### config.mk
export PLATFORM = ihp-sg13g2
export DESIGN_NAME = muldiv_unit
export DESIGN_NICKNAME = d
export VERILOG_FILES = /design/src/rtl/muldiv_unit.sv
export SDC_FILE = /design/constraint.sdc
export NUM_CORES = 1
export LEC_CHECK = 0
export BUFFER_PORTS_ARGS = -buffer_cell sg13g2_buf_2
export CORE_MARGIN = 25
export CORE_UTILIZATION = 60
export CTS_CLUSTER_DIAMETER = 150
export DETAILED_ROUTE_END_ITERATION = 6
export PLACE_DENSITY = 0.8
export SLEW_MARGIN = 5
export SYNTH_ARGS = -nofsm -noshare
export SYNTH_HDL_FRONTEND = slang
export SYNTH_SLANG_ARGS = --single-unit
export TNS_END_PERCENT = 1
### constraint.sdc
create_clock -name clock -period 6.7 [get_ports clock]
set_input_delay 0 -clock clock [delete_from_list [all_inputs] [get_ports clock]]
set_output_delay 0 -clock clock [all_outputs]
set_load 0.1 [all_outputs]
### src/rtl/muldiv_unit.sv
// Sequential signed 32x32 multiply/divide: radix-2 Booth multiply, restoring divide on
// magnitudes with a final sign fix. One bit per cycle, 64-bit result held on zhi_out/zlo_out.
module muldiv_unit (
  input  logic        clock,
  input  logic        clear,
  input  logic        start,
  input  logic        op,
  input  logic [31:0] y_in,
  input  logic [31:0] bus_in,
  output logic [31:0] zhi_out,
  output logic [31:0] zlo_out,
  output logic        busy,
  output logic        done,
  output logic        div_by_zero
);

  typedef enum logic [1:0] {IDLE, MUL, DIV, FIN} state_t;

  state_t      state, state_nxt;
  logic        op_r, a_neg, b_neg, dz, qm1;
  logic [32:0] acc;   // MUL: A with a guard bit; DIV: remainder R
  logic [31:0] q, m, d;
  logic [5:0]  cnt;

  logic [32:0] m_ext, booth_sum, r_sh;
  logic [33:0] trial;
  logic [31:0] quot, rem;

  // The guard bit keeps A exact when M is the most negative value.
  always_comb begin
    m_ext     = {m[31], m};
    booth_sum = acc;
    case ({q[0], qm1})
      2'b01:   booth_sum = acc + m_ext;
      2'b10:   booth_sum = acc - m_ext;
      default: booth_sum = acc;
    endcase
  end

  always_comb begin
    r_sh  = {acc[31:0], q[31]};
    trial = {1'b0, r_sh} - {2'b00, d};
    quot  = (a_neg ^ b_neg) ? (32'd0 - q) : q;
    rem   = a_neg ? (32'd0 - acc[31:0]) : acc[31:0];
  end

  always_comb begin
    state_nxt = state;
    case (state)
      IDLE:    if (start) state_nxt = op ? ((bus_in == 32'd0) ? FIN : DIV) : MUL;
      MUL,
      DIV:     if (cnt == 6'd31) state_nxt = FIN;
      FIN:     state_nxt = IDLE;
      default: state_nxt = IDLE;
    endcase
  end

  always_ff @(posedge clock or posedge clear) begin
    if (clear) state <= IDLE;
    else       state <= state_nxt;
  end

  always_ff @(posedge clock or posedge clear) begin
    if (clear) begin
      op_r        <= 1'b0;
      a_neg       <= 1'b0;
      b_neg       <= 1'b0;
      dz          <= 1'b0;
      qm1         <= 1'b0;
      acc         <= '0;
      q           <= '0;
      m           <= '0;
      d           <= '0;
      cnt         <= '0;
      zhi_out     <= '0;
      zlo_out     <= '0;
      done        <= 1'b0;
      div_by_zero <= 1'b0;
    end else begin
      done <= 1'b0;
      case (state)
        IDLE: if (start) begin
          op_r        <= op;
          cnt         <= '0;
          div_by_zero <= 1'b0;
          dz          <= op && (bus_in == 32'd0);
          m           <= y_in;
          acc         <= '0;
          qm1         <= 1'b0;
          a_neg       <= y_in[31];
          b_neg       <= bus_in[31];
          if (op) begin
            q <= y_in[31]   ? (32'd0 - y_in)   : y_in;
            d <= bus_in[31] ? (32'd0 - bus_in) : bus_in;
          end else begin
            q <= bus_in;
          end
        end
        MUL: begin
          acc <= {booth_sum[32], booth_sum[32:1]};
          q   <= {booth_sum[0], q[31:1]};
          qm1 <= q[0];
          cnt <= cnt + 6'd1;
        end
        DIV: begin
          if (!trial[33]) begin
            acc <= trial[32:0];
            q   <= {q[30:0], 1'b1};
          end else begin
            acc <= r_sh;
            q   <= {q[30:0], 1'b0};
          end
          cnt <= cnt + 6'd1;
        end
        FIN: begin
          done <= 1'b1;
          if (!op_r) begin
            zhi_out <= acc[31:0];
            zlo_out <= q;
          end else if (dz) begin
            zhi_out     <= m;
            zlo_out     <= 32'hFFFF_FFFF;
            div_by_zero <= 1'b1;
          end else begin
            zhi_out <= rem;
            zlo_out <= quot;
          end
        end
        default: ;
      endcase
    end
  end

  // Stays high through the done cycle so a caller sees one continuous busy window.
  assign busy = (state != IDLE) || done;

endmodule
Word level (Yosys, flattened, before mapping):

Cells that the tools add are included.

* word-level logic and storage cells: 80
* input bits: 68
* register bits: 208

* bitwise operators: 1
* equal/unequal tests: 10
* reduce and logical (&&, ||, !) cells: 17
* add/subtract/negate cells: 8
* muxes and demuxes: 29

Operator list (count)
* two-way mux 32 bit: 10
* subtractor 1 x 32 -> 32 bit, first input constant: 4
* one-hot mux 33 bit (3 select lines): 1
* one-hot mux 32 bit (3 select lines): 1
* two-way mux 33 bit: 2
* one-hot mux 33 bit (2 select lines): 1
* subtractor 33 x 32 -> 34 bit: 1
* adder 33 bit: 1
* subtractor 33 bit: 1
* zero test 32 bit: 1
* one-hot mux 6 bit (2 select lines): 1
* AND reduction 2 bit: 5
* nonzero test 2 bit: 4
* adder 6 x 1 -> 6 bit, second input constant: 1
* == test 2 bit, second input constant: 3
* == test 6 x 5 -> 1 bit, second input constant: 1
* two-way mux 1 bit: 6
* two-way mux 2 bit: 3
* two-way mux 6 bit: 1
* inequality test 2 bit, second input constant: 3
* one-hot mux 2 bit (3 select lines): 1
* == test 2 x 1 -> 1 bit, second input constant: 2
* one-hot mux 1 bit (2 select lines): 2
* AND reduction 4 bit: 1
* other kinds (8): 8

Logic depth before layout (Yosys ltp):

Gate-level depths: netlist (run 1).

* word-level depth: 5
* gate-level depth with buffers: 26

Worst setup path after synthesis (run 1):

OpenSTA, ideal clock, no wires.

* path kind: register to register
* start point: register m[3]
* end point: register acc[32]
* data required time: 6.581 ns
* slack: 3.776 ns
* period minus slack after synthesis: 2.924 ns
* arrival time: 2.806 ns
* cell stages (with the launch flop): 26
* cells stage by stage: dfrbpq_1 > buf_16 > nor4_2 > buf_4 > and3_2 > buf_8 > buf_8 > and4_1 > a221oi_1 > a221oi_1 > nand4_1 > and3_1 > a21o_1 > buf_4 > o21ai_1 > nand4_1 > buf_4 > a21o_1 > a22oi_1 > buf_4 > o21ai_1 > buf_4 > and4_1 > nor3_2 > mux2_2 > nand3_1

* cells in the longest elaborated chain, start to end: 3
* elaborated cells on any way between the ends: 4
* classes of those cells: add/sub: 2; mux: 2

Ends and longest elaborated chain
* start, declared: line 22 `logic [31:0] q, m, d;`
* start signal, assigned: line 87 `m <= y_in;`
* subtractor 33 bit / adder 33 bit (equally long branches): line 35, 34
* one-hot mux 33 bit (2 select lines) *: line 33 `case ({q[0], qm1})`
* one-hot mux 33 bit (3 select lines) *: line 81 `case (state)`
* end signal, assigned: line 100 `acc <= {booth_sum[32], booth_sum[32:1]};`
* end signal, assigned: line 107 `acc <= trial[32:0];`
* end signal, assigned: line 110 `acc <= r_sh;`
* end, declared: line 21 `logic [32:0] acc;`

Every way passes the cells marked *; elsewhere a longest branch is shown, timed or not.
A chain may end at the register's enable or synchronous reset.

Final worst setup path (run 1):

* start point: register q[0]
* end point: register acc[32]

* cells in the longest elaborated chain, start to end: 3
* elaborated cells on any way between the ends: 4
* classes of those cells: eq/ne: 2; mux: 2

Ends and longest elaborated chain
* start, declared: line 22
* start signal, assigned: line 93 `q <= y_in[31] ? (32'd0 - y_in) : y_in;`
* start signal, assigned: line 96 `q <= bus_in;`
* start signal, assigned: line 101 `q <= {booth_sum[0], q[31:1]};`
* == test 2 bit / == test 2 x 1 -> 1 bit (equally long branches): line 33
* one-hot mux 33 bit (2 select lines) *: line 33
* one-hot mux 33 bit (3 select lines) *: line 81

Marked as above.

==> flow_metrics.tcl, run 1 <==
set metrics [dict create \
    status "finished, final reports clean" \
    mostFrequentLayoutCells "o21ai_1 (313), nand2_1 (288), buf_1 (241)" \
    gr-usage-metal4_pct 1.78 \
    gp_congestion 0.539 \
    coreArea_um2 54000 \
    hold_viol 0 \
    ctsResizeCount 0 \
    startpoint_type "flip-flop" \
    portBuffers 134 \
    powerDensity_nw_per_um2 267 \
    drv_fanout 0 \
    nets 2751 \
    avgSynthCellArea_um2 13.0 \
    drive_above_1_share_pct 7.56 \
    max_stage_delay_ns 0.36 \
    cp_max_fo 8 \
    drtAntennaViolNets 0 \
    crit_slowest_cell "a221oi_1" \
    synth_seq_cells 207 \
    wl_metal3_mm 36.1 \
    netlist.top_cell.by_area "dfrbpq_1" \
    path_cells "buf_1 -> nor2b_1 -> buf_1 -> buf_1 -> nor2_1 -> a221oi_1 -> a22oi_1 -> and2_1 -> a22oi_1 -> nand3b_1 -> a21oi_2 -> o21ai_1 -> nand4_1 -> a21o_1 -> a22oi_1 -> o21ai_1 -> a21o_1 -> nand4_1 -> mux2_2 -> nand3_1" \
    wl_metal2_mm 38.1 \
    viasPerCell 7.05 \
    metal2_usage_pct 31.0 \
    slew_violations 0 \
    clk_pin_slew_ns 0.03 \
    fmax_mhz 261 \
    post-cts-setup-buffers 0 \
    finalClockSkew_ns 0.0164 \
    power_leakage_nw 1370 \
    antenna_found_initial 0 \
    globalRouteOverflowTotal 0 \
    synthToLayoutAreaGrowth_pct 7.23 \
    ys_seq_area_share_pct 30.6 \
    syn_nets 2624 \
    postSynthCellCount 2556 \
    die_w_um 285 \
    use_metal3_pct 20.2 \
    first_iter_violations 1578 \
    vias 18927 \
    gr-usage-all-layers_pct 12.9 \
    post-route-drc-count 0 \
    hold_class "in -> reg" \
    tightest_slew_ns 0.565 \
    fin_cells 2684 \
    min_period_over_period_pct 57.2 \
    cts-root-buf "buf_8" \
    num_io_pins 135 \
    setup_viol 0 \
    synth_warnings 1 \
    dp_hpwl_mm 64.0 \
    rows 61 \
    ys_types 40 \
    wl_metal4_mm 7.72 \
    grt_pass1_vias 17883 \
    design.die.area_um2 81300 \
    cts_max_path_buffers 3 \
    synth_area_leaders "dfrbpq_1 (31%), o21ai_1 (8.6%), xnor2_1 (6.8%)" \
    grt_most_used_layer "Metal2" \
    synth_ff_type "dfrbpq_1" \
    routed_wl_mm 82.2 \
    slew_headroom_pct 77.5 \
    grt_pass1_wl_mm 125 \
    cts_tree "built" \
    cap_violations 0 \
    start_util_pct 61.4 \
    clk_latency_ns 0.32 \
    wl_per_cell_um 30.6 \
    grt_max_degree 9 \
    antenna-diode-count 0 \
    cp-end-kind "flip-flop" \
    peakVddDrop_mv 8.15 \
    finalCriticalPeriod_ns 3.83 \
    crit_buf_inv 3 \
    cts_made_buffers 31 \
    cp.arrival_ns 4.02 \
    htreeDepth 2 \
    synth_top_area_share_pct 30.6 \
    clock-sinks 207 \
    mostFrequentLayoutCell "o21ai_1" \
    final.setup.tns_ns 0 \
    die_y_um 285 \
    dp_cells 2584 \
    cts_hold_buffers 66 \
    synth_area_um2 33200 \
    timing.critical_path.required_ns 6.89 \
    tap_cells 0 \
    cp_top_family "compound AO/OA/AOI/OAI gates" \
    firstDrtPassIters 5 \
    rsz0062_at_grt "false" \
    crit_type "reg -> reg" \
]
[flip-flops by register name, indices dropped and copies added, names as in the netlist, 2 cells and up]
name     cells
acc         33
d           32
q           32
zhi_out     32
zlo_out     32
m           31
cnt          6
state        2
[layout make-up]
type	count	area (um^2)
clock buffers	33	1390
clock inverters	1	5.44
fillers	2716	18400
inverters	131	715
multi-input cells	1871	19300
flip-flops and latches	207	10100
repair buffers	441	4040
[Yosys cell counts (68+ instances only)]
library cell	number
nand3_1	68
buf_1	264
nand2_1	288
a22oi_1	124
a21oi_1	131
o21ai_1	313
nor3_1	77
inv_1	130
xnor2_1	155
dfrbpq_1	207
xor2_1	76
nor2_1	196
[metal layers]
metal,part of all wire (%),up-vias
Metal3,44,1103
Metal4,9.4,36
Metal5,0.28,-
Metal2,46,8738
Metal1,-,9050
[worst paths after layout]
path                            slack, ns          to  cells after the start  startpoint
min in group asynchronous            0.06       q[24]                      2       clear
worst min-delay path                 0.03       d[22]                      3  bus_in[22]
worst max register to register       2.87     acc[32]                     20        q[0]
max in group asynchronous            5.45       q[14]                      7       clear
worst max-delay path                 2.87     acc[32]                     20        q[0]
worst min register to register       0.28  zhi_out[6]                      2  zhi_out[6]
[report_power, final]
| group | total (mW) | internal (mW) | switching, mW |
|---|---|---|---|
| combinational | 5.49 | 2.02 | 3.48 |
| sequential | 2.98 | 2.52 | 0.454 |
| clock | 1.03 | 0.658 | 0.373 |
| total | 9.50 | 5.19 | 4.30 |
[metrics by stage]
step	hold WS, ns	worst slack (ns)	total power [mW]	instance area (um^2)	util, %
floorplan	0.0956	2.98	7.37	33200	-
global placement	0.194	3.16	8.08	33100	61.3
detailed placement	0.205	3.05	8.26	33100	61.3
CTS	0.000179	3.01	9.34	35600	65.9
global route	0.0211	2.57	10.0	35600	65.9
finish	0.0286	2.87	9.50	35600	65.9
[cell families after synthesis]
group / synth area share (%)
flops: 30.6
simple gates: 24.4
compound gates: 20.6
buf+inv: 11.3
xor+xnor: 10.1
mux: 3.08
[worst min-delay path, cell delays in order]
cell and delay (ns):
buf_2 0.08, xor2_1 0.13, o21ai_1 0.08
Note: power is estimated with default switching activity, not from simulation.
==> inputs of run 2 (changes only) <==
--- a/config.mk
+++ b/config.mk
@@ -7,7 +7,7 @@
 export LEC_CHECK = 0
 export BUFFER_PORTS_ARGS = -buffer_cell sg13g2_buf_2
 export CORE_MARGIN = 25
-export CORE_UTILIZATION = 60
+export CORE_UTILIZATION = 57
 export CTS_CLUSTER_DIAMETER = 150
 export DETAILED_ROUTE_END_ITERATION = 6
 export PLACE_DENSITY = 0.8
==> constraint.sdc (replaced) <==
create_clock -name clock -period 3.3 [get_ports clock]
set_input_delay 0 -clock clock [delete_from_list [all_inputs] [get_ports clock]]
set_output_delay 0 -clock clock [all_outputs]
set_load 0.1 [all_outputs]
==> run 2 against run 1 <==
Routed wire length rose by 2.0%; via count grew 2.0%; sequential share of layout area shrank 0.42 points; combinational power grew 110%; hold slack barely moved; setup slack worse by 2.8 ns; critical path type unchanged; largest cell class unchanged; highest routed layer unchanged.
==> flow_metrics.tcl, run 2 (synthesis results as in run 1) <==
set metrics [dict create \
    gp_congestion 0.567 \
    globalRouteOverflowTotal 0 \
    die_w_um 291 \
    cap_violations 0 \
    design.die.area_um2 84800 \
    finalCriticalPeriod_ns 3.25 \
    fin_cells 2736 \
    grt_pass1_wl_mm 127 \
    finalClockSkew_ns 0.00983 \
    cts_tree "built" \
    first_iter_violations 1783 \
    antenna_found_initial 0 \
    htreeDepth 2 \
    clk_pin_slew_ns 0.03 \
    portBuffers 134 \
    clock-sinks 207 \
    timing.critical_path.required_ns 3.49 \
    slew_headroom_pct 79.0 \
    dp_hpwl_mm 65.3 \
    nets 2802 \
    start_util_pct 57.9 \
    cp.arrival_ns 3.44 \
    rows 63 \
    largest_reg_flops 33 \
    gr-usage-all-layers_pct 12.5 \
    cts_made_buffers 31 \
    cts-root-buf "buf_8" \
    status "finished, final reports clean" \
    cts_max_path_buffers 3 \
    grt_pass1_vias 18284 \
    grt_max_degree 9 \
    die_y_um 291 \
    crit_type "reg -> reg" \
    coreArea_um2 57300 \
    drive_above_1_share_pct 8.63 \
    routed_wl_mm 83.9 \
    slew_violations 0 \
    powerDensity_nw_per_um2 542 \
    hold_class "in -> reg" \
    drtAntennaViolNets 0 \
    wl_per_cell_um 30.6 \
    tightest_slew_ns 0.527 \
    startpoint_type "flip-flop" \
    peakVddDrop_mv 13.3 \
    mostFrequentLayoutCells "o21ai_1 (313), nand2_1 (288), buf_1 (271)" \
    drv_fanout 0 \
    min_period_over_period_pct 98.5 \
    wl_metal4_mm 8.57 \
    mostFrequentLayoutCell "o21ai_1" \
    setup_viol 0 \
    synthToLayoutAreaGrowth_pct 8.87 \
    total_power_mw 19.6 \
    viasPerCell 7.05 \
    fmax_mhz 308 \
    top_register "acc" \
    wl_metal2_mm 37.9 \
    cp-end-kind "flip-flop" \
    vias 19300 \
    firstDrtPassIters 7 \
    wl_metal3_mm 37.2 \
    cp_max_fo 5 \
    dp_cells 2616 \
    fillers 2949 \
    clk_latency_ns 0.31 \
    hold_viol 0 \
    num_io_pins 135 \
    power_leakage_nw 1550 \
    rsz0062_at_grt "true" \
    tap_cells 0 \
    post-route-drc-count 0 \
]
## run 2: cell count changes in the layout (fill, tap and decap cells not counted), sizes merged
cell,previous run,this run
dlygate4sd3,66,67
buf,408,458
antennanp,0,1
## run 2: power by group
part / internal, mW / switching, mW
clock network: 1.34 / 0.761
registers: 5.12 / 0.874
logic: 4.30 / 7.19
total: 10.8 / 8.82
## run 2: area by class of cell
type                       instances  area (um^2)  area share, %
multi-input combinational       1871        19300           53.5
sequential                       207        10100           28.1
timing repair buffer             492         4520           12.5
clock buffer                      33         1390           3.84
inverter                         131          719           1.99
clock inverter                     1         5.44         0.0151
antenna                            1         5.44         0.0151
## run 2: critical path, stage by stage (launching register included)
cell and delay [ns]:
dfrbpq_1 0.18, buf_1 0.14, buf_1 0.14, nor2_1 0.08, a221oi_1 0.21, or3_1 0.16, a221oi_1 0.12, a221oi_1 0.20
o21ai_1 0.13, a221oi_1 0.26, a21oi_2 0.15, o21ai_1 0.12, nand4_1 0.15, buf_4 0.12, a21o_1 0.12, a22oi_1 0.08
buf_2 0.14, o21ai_1 0.14, and4_1 0.14, nor3_2 0.11, mux2_2 0.21, nand4_1 0.04
## run 2: worst paths after layout
kind | start | endpoint | slack (ns) | cells after the start
max | m[3] | acc[31] | 0.05 | 21
min | start | op_r | 0.03 | 3
max reg2reg | m[3] | acc[31] | 0.05 | 21
min reg2reg | zhi_out[12] | zhi_out[12] | 0.28 | 2
max in group asynchronous | clear | acc[1] | 1.88 | 7
min in group asynchronous | clear | done | 0.34 | 3
## run 2: metal layers
metal / part of all wire [%] / vias up / track usage, %
Metal1: - / 9142 / -
Metal2: 45 / 8919 / 29.9
Metal3: 44 / 1215 / 19.8
Metal4: 10 / 24 / 1.72
Metal5: 0.20 / - / 0
## run 2: through the flow
| stage | util (%) | TNS, ns | area (um^2) | setup WS [ns] | hold slack, ns |
|---|---|---|---|---|---|
| CTS | 62.7 | 0 | 35900 | 0.0171 | 0.00777 |
| floorplan | - | 0 | 33200 | 0.376 | 0.0956 |
| finish | 63.1 | 0 | 36100 | 0.0508 | 0.0287 |
| global route | 63.1 | -1.20 | 36100 | -0.104 | 0.0142 |
| detailed placement | 58.3 | -0.489 | 33400 | -0.199 | 0.210 |
| global placement | 58.3 | 0 | 33400 | 0.00767 | 0.199 |
## run 2: repair_timing
action | in CTS | in global routing
pin swaps | 2 | 19
setup buffers | 2 | 16
hold buffers | 67 | 0
gates resized for setup | 1 | 14
setup endpoints to repair | 4 | 35
endpoints found under the hold margin | 69 | 0
==> inputs of run 3 (changes only) <==
--- a/config.mk
+++ b/config.mk
@@ -5,12 +5,13 @@
 export SDC_FILE = /design/constraint.sdc
 export NUM_CORES = 1
 export LEC_CHECK = 0
+export ABC_AREA = 1
 export BUFFER_PORTS_ARGS = -buffer_cell sg13g2_buf_2
 export CORE_MARGIN = 25
-export CORE_UTILIZATION = 57
+export CORE_UTILIZATION = 56
 export CTS_CLUSTER_DIAMETER = 150
 export DETAILED_ROUTE_END_ITERATION = 6
-export PLACE_DENSITY = 0.8
+export PLACE_DENSITY = 0.79
 export SLEW_MARGIN = 5
 export SYNTH_ARGS = -nofsm -noshare
 export SYNTH_HDL_FRONTEND = slang
==> run 3 against run 2 <==
The flow now finishes with violations (negative setup slack); power shrank 3.7%; routed wire length fell by 8.1%; non-clock buffer count grew 143; register-to-register slack lost 0.45 ns; clock skew barely moved; critical path depth increased by 20; synthesized area fell by 9.3%; setup slack lost 0.45 ns; first-iteration DRC count fell by 14%; critical path type unchanged.
==> flow_metrics.tcl, run 3 <==
set metrics [dict create \
    power.switching_mw 8.41 \
    cts_made_buffers 31 \
    vias 18124 \
    synth.most_common_cell "nand2_1" \
    netlist.top_cell.by_area "dfrbpq_1" \
    yosys-top-cells-count "nand2_1 (324), inv_1 (265), a21oi_1 (250), o21ai_1 (209), dfrbpq_1 (207)" \
    crit_top_cell "nand3_1" \
    min_period_over_period_pct 112 \
    clock_power_share_pct 11.2 \
    first_iter_violations 1542 \
    rrSetupSlack_ns -0.40 \
    rsz0062_at_grt "true" \
    placed_area_um2 31400 \
    setup_slack_ns -0.402 \
    switching_share_pct 44.6 \
    max_stage_delay_ns 0.21 \
    combPwrFrac_pct 57.8 \
    synthToLayoutAreaGrowth_pct 15.1 \
    cp_max_fo 8 \
    slew_violations 0 \
    grt_pass1_vias 16953 \
    grt_pass1_wl_mm 117 \
    mostFrequentLayoutCell "buf_1" \
    die_w_um 282 \
    drv_fanout 0 \
    seq_area_um2 10100 \
    tightest_slew_ns 0.572 \
    mostFrequentLayoutCells "buf_1 (406), nand2_1 (306), inv_1 (261)" \
    cap_violations 0 \
    hold_class "in -> reg" \
    cts_max_path_buffers 3 \
    p_int_mw 10.4 \
    startpoint_type "flip-flop" \
    hold_viol 0 \
    routed_wl_mm 77.1 \
    clk_pin_slew_ns 0.03 \
    start_util_pct 57.4 \
    syn_nets 2400 \
    firstDrtPassIters 5 \
    peakVddDrop_mv 19.1 \
    multi_input_area_um2 15400 \
    gr-usage-all-layers_pct 12.2 \
    synth_seq_cells 207 \
    synth_ff_type "dfrbpq_1" \
    finalCriticalPeriod_ns 3.70 \
    crit_slowest_cell "dfrbpq_2" \
    powerDensity_nw_per_um2 545 \
    crit_type "reg -> reg" \
    viasPerCell 6.44 \
    cp-end-kind "flip-flop" \
    drtAntennaViolNets 0 \
    fillers 2621 \
    clock-sinks 207 \
    failed_checks "negative setup slack" \
    fmax_mhz 270 \
    ys_types 33 \
    nets 2880 \
    synth_area_leaders "dfrbpq_1 (34%), nand2_1 (7.8%), a21oi_1 (7.5%)" \
    final.setup.tns_ns -11.25 \
    setup_viol 37 \
    power_leakage_nw 1340 \
    synth_warnings 1 \
    dp_cells 2656 \
    drive_above_1_share_pct 13.8 \
    cts-root-buf "buf_8" \
    portBuffers 134 \
    die_y_um 282 \
    htreeDepth 2 \
    globalRouteOverflowTotal 0 \
    avgSynthCellArea_um2 12.9 \
    rows 60 \
    total_power_mw 18.9 \
    power_frac_seq_pct 30.9 \
    grt_max_degree 9 \
    postSynthCellCount 2332 \
    ys_seq_area_share_pct 33.7 \
    largest_reg_flops 33 \
    wl_per_cell_um 27.4 \
    num_io_pins 135 \
    gp_congestion 0.532 \
    design.die.area_um2 79400 \
    fin_area_um2 34600 \
    post-route-drc-count 0 \
    clk_latency_ns 0.32 \
    antenna_found_initial 0 \
    status "finished, violations left" \
    slew_headroom_pct 77.2 \
    tap_cells 0 \
    cts_tree "built" \
    dp_hpwl_mm 57.9 \
    cp.arrival_ns 3.87 \
    coreArea_um2 52400 \
    finalClockSkew_ns 0.0101 \
    synth_area_um2 30100 \
    synth_top_area_share_pct 33.7 \
    timing.critical_path.required_ns 3.46 \
    fin_cells 2813 \
    antenna-diode-count 0 \
    top_register "acc" \
]
[run 3: cell types whose count changed after synthesis, moves of 43 or more]
cell     delta
buf_1     -159
nor3_1     -67
buf_2      -44
buf_8      +58
nor2_2     +43
a21oi_1   +119
inv_2      +49
o21ai_1   -104
nand3_1   +103
a21o_1     -48
inv_1     +135
xor2_1     -66
[run 3: cell type report]
class | instances | area share [%]
clock inverters | 1 | 0.0157
flip-flops and latches | 207 | 29.3
clock buffers | 33 | 4.01
repair buffers | 635 | 16.6
inverters | 321 | 5.47
multi-input cells | 1616 | 44.5
[run 3: cells by family (layout without fill, tap and decap cells)]
group	after synthesis	after routing	share of synthesized area (%)
flops	207	207	33.7
xor+xnor	138	138	6.66
compound gates	607	607	19.6
buf+inv	509	990	15.7
simple gates	871	871	24.3
[run 3: routing by layer]
metal   vias up  track usage, %  routed length (um)
Metal1     8763               -                   -
Metal2     8168            30.2               36800
Metal3     1175            17.9               31200
Metal4       18            2.10                9000
Metal5        -               0                  87
[run 3: critical path, delay by kind of cell (launching register included)]
kind            cells  cell delay, ns
buf+inv             5            0.41
compound gates      5            0.37
simple gates       31            2.55
flops               1            0.21
[run 3: path summary, 6_finish.rpt]
kind | start | endpoint | cells past startpoint
min reg2reg | zhi_out[11] | zhi_out[11] | 2
min | bus_in[15] | d[15] | 4
max in group asynchronous | clear | acc[7] | 7
max | acc[0] | acc[3] | 41
max reg2reg | acc[0] | acc[3] | 41
min in group asynchronous | clear | done | 3
[run 3: timing repair]
action,in CTS,in global routing
hold buffers,63,0
resized for setup,14,70
cloned,0,0
endpoints found under the hold margin,77,0
pin swaps,7,24
setup buffers,51,22
endpoints found under the setup margin,37,56
[run 3: power by group through the flow]
stage / clock [mW] / combinational, mW / sequential, mW
finish: 2.12 / 10.9 / 5.84
global route: 2.20 / 11.9 / 5.93
CTS: 2.10 / 10.2 / 5.80
detailed placement: 0 / 9.83 / 5.82
global placement: 0 / 9.52 / 5.78
floorplan: 0 / 7.09 / 6.64
[run 3: per-stage QoR]
step	setup slack [ns]	utilization, %	hold WS [ns]
final	-0.402	66.1	0.0234
after global routing	-0.711	66.1	0.0343
after CTS	-0.269	65.3	0.00209
after detailed placement	-0.530	59.9	0.188
after global placement	-0.0853	59.8	0.181
after floorplan	0.172	-	0.0994
